[src/rtl/mips_fetch_pkg.sv]
// rtl/mips_fetch_pkg.sv - shared types and sizing helpers for the fetch stage
package mips_fetch_pkg;

    typedef struct packed {
        logic [31:0] pc;
        logic [31:0] instr;
    } fetch_entry_t;

    localparam logic [31:0] PC_INCR = 32'd4;

    // Counters must hold the value QDEPTH itself, hence one bit beyond the index width.
    function automatic int cnt_width(input int depth);
        return $clog2(depth) + 1;
    endfunction

endpackage

[src/rtl/fetch_queue.sv]
// rtl/fetch_queue.sv - in-order queue of fetched {pc, instr} entries with flush
module fetch_queue
    import mips_fetch_pkg::*;
#(
    parameter int QDEPTH = 2,
    localparam int CW = cnt_width(QDEPTH)
) (
    input  logic          clk,
    input  logic          resetN,
    input  logic          push,
    input  logic          pop,
    input  logic          flush,
    input  fetch_entry_t  din,
    output fetch_entry_t  dout,
    output logic          empty,
    output logic          full,
    output logic [CW-1:0] count
);
    localparam int AW = $clog2(QDEPTH);

    fetch_entry_t  mem [QDEPTH];
    logic [AW-1:0] rd_ptr;
    logic [AW-1:0] wr_ptr;

    assign empty = (count == '0);
    assign full  = (count == CW'(QDEPTH));
    assign dout  = empty ? '0 : mem[rd_ptr];

    always_ff @(posedge clk or negedge resetN) begin
        if (!resetN) begin
            rd_ptr <= '0;
            wr_ptr <= '0;
            count  <= '0;
        end else if (flush) begin
            rd_ptr <= '0;
            wr_ptr <= '0;
            count  <= '0;
        end else begin
            if (push) wr_ptr <= wr_ptr + 1'b1;
            if (pop)  rd_ptr <= rd_ptr + 1'b1;
            if (push && !pop)
                count <= count + 1'b1;
            else if (pop && !push)
                count <= count - 1'b1;
        end
    end

    // Storage needs no reset: dout is masked while the queue is empty.
    always_ff @(posedge clk) begin
        if (push && !flush) mem[wr_ptr] <= din;
    end

endmodule

[src/rtl/fetch_unit.sv]
// rtl/fetch_unit.sv - decoupled instruction fetch with credit-based issue and redirect flush
module fetch_unit
    import mips_fetch_pkg::*;
#(
    parameter int          QDEPTH   = 2,
    parameter logic [31:0] RESET_PC = 32'h0000_0000
) (
    input  logic        clk,
    input  logic        resetN,
    output logic        imem_req_valid,
    output logic [31:0] imem_req_addr,
    input  logic        imem_req_ready,
    input  logic        imem_rsp_valid,
    input  logic [31:0] imem_rsp_data,
    input  logic        redirect_valid,
    input  logic [31:0] redirect_pc,
    output logic        inst_valid,
    output logic [31:0] inst_data,
    output logic [31:0] inst_pc,
    input  logic        inst_ready
);
    localparam int          CW      = cnt_width(QDEPTH);
    localparam logic [CW:0] CREDITS = (CW + 1)'(QDEPTH);

    logic [31:0]   fetch_pc;
    logic [31:0]   rsp_pc;
    logic [31:0]   redirect_base;
    logic [CW-1:0] outstanding;
    logic [CW-1:0] discard;
    logic [CW-1:0] q_count;
    logic          active;
    logic          req_fire;
    logic          q_push;
    logic          q_pop;
    logic          q_full;
    logic          q_empty;
    fetch_entry_t  q_din;
    fetch_entry_t  q_dout;

    assign redirect_base = {redirect_pc[31:2], 2'b00};

    // A slot is reserved for every in-flight request, so a returning word can never overflow the queue.
    assign imem_req_valid = active && !redirect_valid &&
                            (({1'b0, q_count} + {1'b0, outstanding}) < CREDITS);
    assign imem_req_addr  = fetch_pc;
    assign req_fire       = imem_req_valid && imem_req_ready;

    assign q_push     = imem_rsp_valid && (discard == '0) && !redirect_valid;
    assign q_din      = '{pc: rsp_pc, instr: imem_rsp_data};
    assign inst_valid = !q_empty && !redirect_valid;
    assign q_pop      = inst_valid && inst_ready;
    assign inst_data  = q_dout.instr;
    assign inst_pc    = q_dout.pc;

    fetch_queue #(.QDEPTH(QDEPTH)) u_queue (
        .clk    (clk),
        .resetN (resetN),
        .push   (q_push),
        .pop    (q_pop),
        .flush  (redirect_valid),
        .din    (q_din),
        .dout   (q_dout),
        .empty  (q_empty),
        .full   (q_full),
        .count  (q_count)
    );

    always_ff @(posedge clk or negedge resetN) begin
        if (!resetN) begin
            active      <= 1'b0;
            fetch_pc    <= RESET_PC;
            rsp_pc      <= RESET_PC;
            outstanding <= '0;
            discard     <= '0;
        end else begin
            active      <= 1'b1;
            outstanding <= outstanding + CW'(req_fire) - CW'(imem_rsp_valid);
            if (redirect_valid) begin
                // Every request still in flight after this cycle returns a stale word.
                fetch_pc <= redirect_base;
                rsp_pc   <= redirect_base;
                discard  <= outstanding - CW'(imem_rsp_valid);
            end else begin
                if (req_fire) fetch_pc <= fetch_pc + PC_INCR;
                if (q_push)   rsp_pc   <= rsp_pc + PC_INCR;
                if (imem_rsp_valid && (discard != '0)) discard <= discard - 1'b1;
            end
        end
    end

endmodule

[config.mk]
export PLATFORM = ihp-sg13g2
export DESIGN_NAME = fetch_unit
export DESIGN_NICKNAME = d
export VERILOG_FILES = /design/src/rtl/mips_fetch_pkg.sv /design/src/rtl/fetch_queue.sv /design/src/rtl/fetch_unit.sv
export SDC_FILE = /design/constraint.sdc
export NUM_CORES = 1
export LEC_CHECK = 0
export BUFFER_PORTS_ARGS = -buffer_cell sg13g2_buf_2
export CAP_MARGIN = 20
export CORE_MARGIN = 24
export CORE_UTILIZATION = 57
export DETAILED_ROUTE_END_ITERATION = 6
export PLACE_DENSITY_LB_ADDON = 0.25
export SYNTH_ARGS = -nofsm -noshare
export SYNTH_HDL_FRONTEND = slang
export SYNTH_HIERARCHICAL = 1
export SYNTH_SLANG_ARGS = --single-unit
export TNS_END_PERCENT = 1
[constraint.sdc]
create_clock -name clk -period 2 [get_ports clk]
set_input_delay 0.2 -clock clk [delete_from_list [all_inputs] [get_ports clk]]
set_output_delay 0.2 -clock clk [all_outputs]
set_load 0.01 [all_outputs]
-- Yosys cells after proc, flatten, opt, wreduce, memory -nomap -nowiden
Memories as Yosys holds them, arrays and structs flattened.
Index checks and enable logic that the tools add are counted.
- flip-flop bits (word level): 73
- memory bits (writable): 128
- input port bits: 70
- output and inout port bits: 98
- word-level logic and storage cells: 60
- memories: 1
- add/subtract/negate cells: 11
- $lt $le $gt $ge: 1
- mux-type cells: 16
- reductions and logical operators: 23
- memory list (memory ; depth ; width ; read ports ; clocked after Yosys merged registers in ; write ports ; RTL line ; text):
    u_queue.mem ; 2 ; 64 ; 1 ; 0 ; 1 ; fetch_queue.sv:21 ; fetch_entry_t mem [QDEPTH];
- operator list (kind ; count):
    32-bit two-way mux ; 4
    32-bit by 3-bit adder with 32-bit output (second input constant) ; 2
    64-bit two-way mux ; 1
    1-bit logical AND ; 11
    2-bit two-way mux ; 5
    2-bit nonzero test ; 5
    1-bit two-way mux ; 6
    1-bit zero test ; 4
    2-bit zero test ; 2
    2-bit by 1-bit subtractor with 2-bit output ; 2
    2-bit by 1-bit subtractor with 2-bit output (second input constant) ; 2
    2-bit by 2-bit adder with 3-bit output ; 1
    3-bit by 2-bit less-than comparator with 1-bit output (second input constant) ; 1
    3-bit nonzero test ; 1
    1-bit adder (second input constant) ; 2
    2-bit by 1-bit adder with 2-bit output ; 1
    2-bit by 1-bit adder with 2-bit output (second input constant) ; 1

-- Longest topological paths before layout
Gate-level depths: netlist of run 1.
- depth after elaboration: 8
- gate-level depth with buffers: 9
- mapped depth without buffers: 6

-- Cells and area by module
The synthesis of run 1 kept the hierarchy.
- by module, submodules not included (module ; instances ; cells an instance ; area an instance (um2) ; sequential area each (um2)):
    fetch_queue ; 1 ; 508 ; 11316.4 ; 6466.5
    fetch_unit ; 1 ; 417 ; 6903.6 ; 3184.3

-- Worst setup path before layout of run 1
OpenSTA, ideal clock, no wires.
- path kind: input to register
- start: in redirect_valid
- end: mem u_queue/mem[0][57] in the netlist's numbering
- setup time: 122 ps
- data arrival time: 1397 ps
- data required time: 1878 ps
- slack: 481 ps
- stages: 9
- buffers on the path: 5
- path through: buf_4 buf_1 buf_1 nor3_1 inv_1 nor3_2 buf_8 buf_8 mux2_1
- cells in the longest elaborated chain, start to end: 5
- ends and longest elaborated chain (element ; RTL line ; text):
    start: declaration ; fetch_unit.sv:15 ; input logic redirect_valid,
    1-bit zero test ; fetch_unit.sv:48 ; assign q_push = imem_rsp_valid && (discard == '0) && !redirect_valid;
    1-bit logical AND ; fetch_unit.sv:48 ;
    net q_push ; fetch_unit.sv:33 ; logic q_push;
    1-bit logical AND ; fetch_queue.sv:50 ; if (push && !flush) mem[wr_ptr] <= din;
    1-bit two-way mux ; fetch_queue.sv:50 ;
    1-bit two-way mux (implied by the code) ; fetch_queue.sv:50 ;
    end: declaration ; fetch_queue.sv:21 ;
The timed path passes the listed nets, and every way through them passes these cells.

-- Final worst setup path of run 1
- start: reg u_queue.count[0]
- end: out inst_data[5]
- cells in the longest elaborated chain, start to end: 2
- ends and longest elaborated chain (element ; RTL line ; text):
    start: declaration ; fetch_queue.sv:17 ; output logic [CW-1:0] count
    start signal: assignment ; fetch_queue.sv:42 ; count <= count + 1'b1;
    start signal: assignment ; fetch_queue.sv:44 ; count <= count - 1'b1;
    2-bit zero test ; fetch_queue.sv:25 ; assign empty = (count == '0);
    net q_empty ; fetch_unit.sv:36 ; logic q_empty;
    64-bit two-way mux ; fetch_queue.sv:27 ; assign dout = empty ? '0 : mem[rd_ptr];
    end: declaration ; fetch_unit.sv:18 ; output logic [31:0] inst_data,
The timed path passes the listed nets, and every way through them passes these cells.

==> results of run 1 <==
[report_power, final]
group | internal [uW] | switching [uW] | total [uW]
logic | 1170 | 917 | 2080
registers | 7040 | 519 | 7560
clock network | 2380 | 1180 | 3560
total | 10600 | 2620 | 13200
[layout by cell type, fill, tap and decap left out, drive strengths merged]
| cell type | count |
|---|---|
| nand3 | 26 |
| and2 | 7 |
| a21o | 8 |
| a22oi | 5 |
| mux2 | 152 |
| or3 | 2 |
| tielo | 6 |
| nand2b | 74 |
| nand3b | 7 |
| dlygate4sd3 | 25 |
| nor2b | 13 |
| buf | 304 |
| and3 | 7 |
| nand2 | 102 |
| xor2 | 12 |
| o21ai | 36 |
| xnor2 | 33 |
| and4 | 11 |
| a221oi | 2 |
| dfrbpq | 197 |
| inv | 23 |
| nor2 | 18 |
| tiehi | 129 |
| a21oi | 71 |
| nand4 | 21 |
| nor3 | 11 |
| or2 | 1 |
| nor4 | 15 |
[layer usage]
layer,vias to the layer above,track usage (%),share of wire (%)
Metal1,3988,-,-
Metal2,3274,21.2,52
Metal4,0,0,1.2
Metal5,-,0,0
Metal3,103,14.7,47
[worst max path at each step]
stage | start | end | depth (start not counted)
floorplan | redirect_valid | u_queue/mem[0][57] | 9
global placement | imem_rsp_valid | u_queue/mem[0][7] | 8
detailed placement | imem_rsp_valid | u_queue/mem[0][13] | 8
CTS | u_queue/count[0] | inst_pc[16] | 6
global route | u_queue/count[0] | inst_data[5] | 6
finish | u_queue/count[0] | inst_data[5] | 6
[stage by stage]
| step | utilization, % | total power (uW) |
|---|---|---|
| CTS | 71.1 | 13300 |
| finish | 71.8 | 13200 |
| floorplan | - | 8900 |
| detailed placement | 65.6 | 9670 |
| global route | 71.8 | 13800 |
| global placement | 65.6 | 9560 |
[layout make-up]
type | instances | area (um2) | area share (%)
Inverter | 18 | 98.0 | 0.439
Clock buffer | 49 | 1500 | 6.74
Timing Repair Buffer | 280 | 2610 | 11.7
Sequential cell | 197 | 9650 | 43.3
Multi-Input combinational cell | 634 | 7430 | 33.3
Tie cell | 135 | 980 | 4.39
Clock inverter | 5 | 27.2 | 0.122
[state kept, by name (all words and copies together) (netlist names)]
register	cells
active	1
discard	2
imem_req_addr	30
outstanding	2
rsp_pc	30
u_queue/count	2
u_queue/mem	128
u_queue/rd_ptr	1
u_queue/wr_ptr	1
[critical path, stage by stage, from the launching register on]
cell	delay (ns)
dfrbpq_1	0.22
nor2_1	0.27
buf_1	0.25
buf_2	0.14
buf_1	0.18
a21oi_1	0.08
buf_2	0.10
[repair_timing]
action,4_1_cts,5_1_grt
endpoints found under the hold margin,12,18
hold buffers,11,14
resized for setup,0,0
==> summary.txt, run 1 <==
Floorplanning
  – Num tapcells: 0
  – Die Y: 227 um
  – Initial Util: 58.7%
  – # IOs: 168
  – Core Region: 0.0310 mm2
  – Cell Rows: 46
  – Die Span X: 227 um
  – Die ar.: 0.0514 mm2

Placed design
  – Placed wire-length estimate: 26.9 mm
  – DP Worst Slack: 0.262 ns
  – DP Cell Count: 1239
  – Number of port buffers: 163
  – GP Congestion: 0.563
  – Placed Area: 0.0204 mm2

Clock tree
  – Setup bufs post-CTS: 0
  – CTS tree: built
  – Clock root buffer: buf_8
  – Clk buf depth: 3
  – CTS H-tree depth: 5
  – CTS buffer count: 49
  – Worst-skew pair later-pin latency: 0.38 ns
  – TritonCTS Sinks: 197
  – Clock Pin Slew Worst Setup and Hold Paths: 0.03 ns

Route
  – Drt initial violations: 332
  – Vias/cell: 5.59
  – WL Metal4: 424 um
  – Metal3 wire len: 16.0 mm
  – WL final: 34.3 mm
  – Residual DRC: 0
  – Final ANT Viol Nets: 0
  – Wire per inst: 26.0 um
  – Wl on Metal2: 17.8 mm
  – Pre-Repair DR Iteration Count: 4
  – Vias: 7365

Final layout
  – Nets: 1385
  – Filler cells: 1339
  – Share of cells above drive strength 1: 17.6%
  – Post-route cell area: 0.0223 mm2
  – Non-Filler Instances: 1318
  – N_diodes: 0
  – Area growth syn-to-layout: 22.5%

GRT
  – Gr usage total: 8.79%
  – Vias in the first global route: 7719
  – Grt ovf: 0
  – Global-route wire length before repair: 52.5 mm
  – Largest net degree at the start of global routing: 17
  – Antenna violations before repair: 0

STA
  – Crit share post-route: 90.7%
  – Slew at the pin closest to its max-slew limit: 0.416 ns
  – Fin worst setup slack: 0.185 ns
  – Relative slew slack: 83.4%
  – Post-Route Skew: 0.00547 ns
  – Max-fanout violation count: 1
  – F_max: 0.551 GHz
  – Min cycle time layout: 1.81 ns
  – Setup TNS: 0 ns
  – Final setup viols: 0
  – Fin. Hold Viols: 0
  – Hold_ws: 0.0169 ns
  – Final Max Slew Viols: 0

Run status
  – Failing checks: fanout limit
  – Status: finished with violations

Worst setup path
  – Kind of critical path: reg2out
  – R2r setup slk: 0.36 ns
  – Critical path required time: 1.80 ns
  – CP startpoint kind: flop
  – Worst R2R Path Depth: 7
  – Max FO, Critical Path: 8
  – R2r startpoint: discard[0]
  – CP Capture Type: output pin
  – CP arrival: 1.61 ns
  – R2R Path End: u_queue/mem[0][13]

Yosys
  – Syn Area/Cell: 19.7 um2
  – Mapped Cells: 924
  – Synth warn: 4
  – Area of the mapped netlist: 0.0182 mm2

Pwr
  – Pwr dens: 592 mW/mm2
  – Worst vdd ir: 13.0 mV
  – Pleak: 0.712 uW

Job
  – MaxCap Viol Count: 0

Min path
  – Hold Startpoint: redirect_pc[2]
  – Hold path cells: 3
  – Hold Crit Endpoint: rsp_pc[2]
  – Min-delay worst type: in2reg
Power figures use the tool's default switching activity.
==> run 2, diff against run 1 <==
- CTS_CLUSTER_DIAMETER: unset -> 80
- PLACE_DENSITY_LB_ADDON: 0.25 -> 0.2
==> summary.txt, run 2 (same netlist as run 1, synthesis figures left out) <==
Run status
  – Failing checks: fanout limit
  – Status: finished with violations

Min path
  – Hold path cells: 3 (unchanged)
  – Min-delay worst type: in2reg

Clock tree
  – Worst-skew pair later-pin latency: 0.37 ns (about the same)
  – CTS resizes: 0 (unchanged)
  – CTS tree: built
  – CTS buffer count: 49 (unchanged)
  – Clk buf depth: 3 (unchanged)
  – Clock Pin Slew Worst Setup and Hold Paths: 0.03 ns (about the same)
  – CTS H-tree depth: 5 (unchanged)
  – Clock root buffer: buf_8
  – TritonCTS Sinks: 197 (unchanged)
  – Setup bufs post-CTS: 0 (unchanged)

Floorplanning
  – Die Y: 227 um (unchanged)
  – Die Span X: 227 um (unchanged)
  – Die ar.: 0.0514 mm2 (unchanged)
  – Cell Rows: 46 (unchanged)
  – Initial Util: 58.7% (unchanged)
  – Core Region: 0.0310 mm2 (unchanged)
  – Num tapcells: 0 (unchanged)
  – # IOs: 168 (unchanged)

Route
  – Vias: 7372 (+0.095%)
  – Drt initial violations: 287 (-14%)
  – Residual DRC: 0 (unchanged)
  – Vias/cell: 5.60 (+0.17%)
  – WL Metal4: 532 um (+25%)
  – Wl on Metal2: 17.6 mm (-1.5%)
  – Final ANT Viol Nets: 0 (unchanged)
  – Pre-Repair DR Iteration Count: 4 (unchanged)
  – Metal3 wire len: 15.6 mm (-2.4%)
  – WL final: 33.7 mm (-1.6%)
  – Wire per inst: 25.6 um (-1.5%)

Worst setup path
  – Max FO, Critical Path: 8 (unchanged)
  – Kind of critical path: reg2out
  – R2R Path End: rsp_pc[23]
  – R2r startpoint: rsp_pc[3]
  – Critical Path Most Common Cell: buf_1
  – Crit-path cells: nor2_1, buf_1, buf_1, a21oi_1, buf_2
  – CP startpoint kind: flop
  – CP Capture Type: output pin
  – R2r setup slk: 0.42 ns (+0.06 ns)
  – Crit-path slowest cell: nor2_1
  – Critical path depth: 5 (-1)
  – CP arrival: 1.56 ns (-0.05 ns)
  – Crit path to: inst_data[9]
  – Cell family with most CP delay: buffers and inverters
  – Slowest Stage Delay on Critical Path: 0.27 ns (about the same)
  – Worst R2R Path Depth: 5 (-2)
  – CP Buf/Inv Count: 3 (-1)
  – Critical path required time: 1.80 ns (about the same)
  – Crit. Startpoint: u_queue/count[0]

STA
  – Post-Route Skew: 0.00739 ns (+0.00192 ns)
  – Max-fanout violation count: 1 (unchanged)
  – Final Max Slew Viols: 0 (unchanged)
  – Fin worst setup slack: 0.235 ns (+0.0502 ns)
  – F_max: 0.567 GHz (+2.8%)
  – Crit share post-route: 88.2% (-2.5 points)
  – Min cycle time layout: 1.76 ns (-0.0502 ns)
  – Slew at the pin closest to its max-slew limit: 0.457 ns (+0.0413 ns)
  – Final setup viols: 0 (unchanged)
  – Setup TNS: 0 ns (unchanged)
  – Unrepaired setup endpoints after global routing: no
  – Relative slew slack: 81.8% (-1.6 points)
  – Fin. Hold Viols: 0 (unchanged)

GRT
  – Vias in the first global route: 7667 (-0.67%)
  – Antenna violations before repair: 0 (unchanged)
  – Gr usage total: 8.65% (-0.14 points)
  – Global-route wire length before repair: 51.9 mm (-1.1%)
  – Largest net degree at the start of global routing: 17 (unchanged)
  – Grt ovf: 0 (unchanged)

Final layout
  – Commonest cells after routing, fill and taps aside: dfrbpq_1, buf_2, mux2_1, tiehi, nand2_1
  – Share of cells above drive strength 1: 17.3% (-0.29 points)
  – Filler cells: 1399 (+4.5%)
  – Register area: 0.00965 mm2 (unchanged)
  – Commonest non-fill, non-tap cell in the layout: dfrbpq_1
  – Area occupied by multi-input gates: 0.00743 mm2 (unchanged)
  – N_diodes: 0 (unchanged)
  – Post-layout util: 71.5% (-0.36 points)
  – Largest register FFs: 128 (unchanged)
  – Area growth syn-to-layout: 21.8%
  – Non-Filler Instances: 1317 (-0.076%)
  – Biggest register: u_queue/mem
  – Post-route cell area: 0.0222 mm2 (-0.50%)
  – Nets: 1384 (-0.072%)

Job
  – MaxCap Viol Count: 0 (unchanged)

Placed design
  – DP Cell Count: 1245 (+0.48%)
  – DP Worst Slack: 0.425 ns (+0.163 ns)
  – GP Congestion: 0.552 (-2.0%)
  – Placed Area: 0.0204 mm2 (about the same)
  – Number of port buffers: 163 (unchanged)
  – Placed wire-length estimate: 26.4 mm (-1.7%)

Pwr
  – Pwr dens: 594 mW/mm2 (+0.21%)
  – Pleak: 0.705 uW (-0.96%)
  – Worst vdd ir: 11.2 mV (-14%)
-- run 2: cell types whose count changed in the layout (fill, tap and decap cells not counted), sizes merged --
| cell | previous run | this run |
|---|---|---|
| buf | 304 | 310 |
| dlygate4sd3 | 25 | 18 |
-- run 2: area by class of cell --
cell class | count | share of cell area [%]
Clock buffer | 49 | 6.78
Clock inverter | 5 | 0.123
Inverter | 18 | 0.442
Multi-Input combinational cell | 634 | 33.5
Sequential cell | 197 | 43.5
Tie cell | 135 | 4.42
Timing Repair Buffer | 279 | 11.3
-- run 2: worst min-delay path: cells and delay by family --
family | cells | cell delay, ns
AOI/OAI and AO/OA | 1 | 0.04
and+or+nand+nor | 1 | 0.05
buffers and inverters | 1 | 0.06
-- run 2: through the flow --
step | hold slack [ns] | total power, uW
final | 0.0219 | 13200
after global routing | 0.000592 | 13700
after CTS | 0.00130 | 13200
after detailed placement | 0.299 | 9650
after global placement | 0.297 | 9570
after floorplan | 0.281 | 8900
-- run 2: what timing repair did --
action / CTS / global route
endpoints found under the setup margin: 0 / 0
hold buffers: 11 / 7
endpoints found under the hold margin: 13 / 8
-- run 2: worst min path at each step --
stage / start / end / slack (ns)
2_1_floorplan: outstanding[1] / outstanding[1] / 0.28
3_3_place_gp: outstanding[1] / outstanding[1] / 0.30
3_5_place_dp: outstanding[1] / outstanding[1] / 0.30
4_1_cts: imem_rsp_data[22] / u_queue/mem[1][22] / 0.001
5_1_grt: redirect_pc[19] / rsp_pc[19] / 0.0006
6_report: redirect_pc[30] / rsp_pc[30] / 0.02
-- run 2: per-layer routing --
metal,up-vias,track usage [%],part of all wire [%]
Metal1,3993,-,-
Metal2,3277,21.0,52
Metal3,102,14.3,46
Metal4,0,0,1.6
Metal5,-,0,0
-- run 2: report_power, final --
part	total, uW	internal (uW)	switching (uW)
registers	7540	7040	499
clock network	3550	2380	1170
logic	2070	1160	917
total	13200	10600	2590
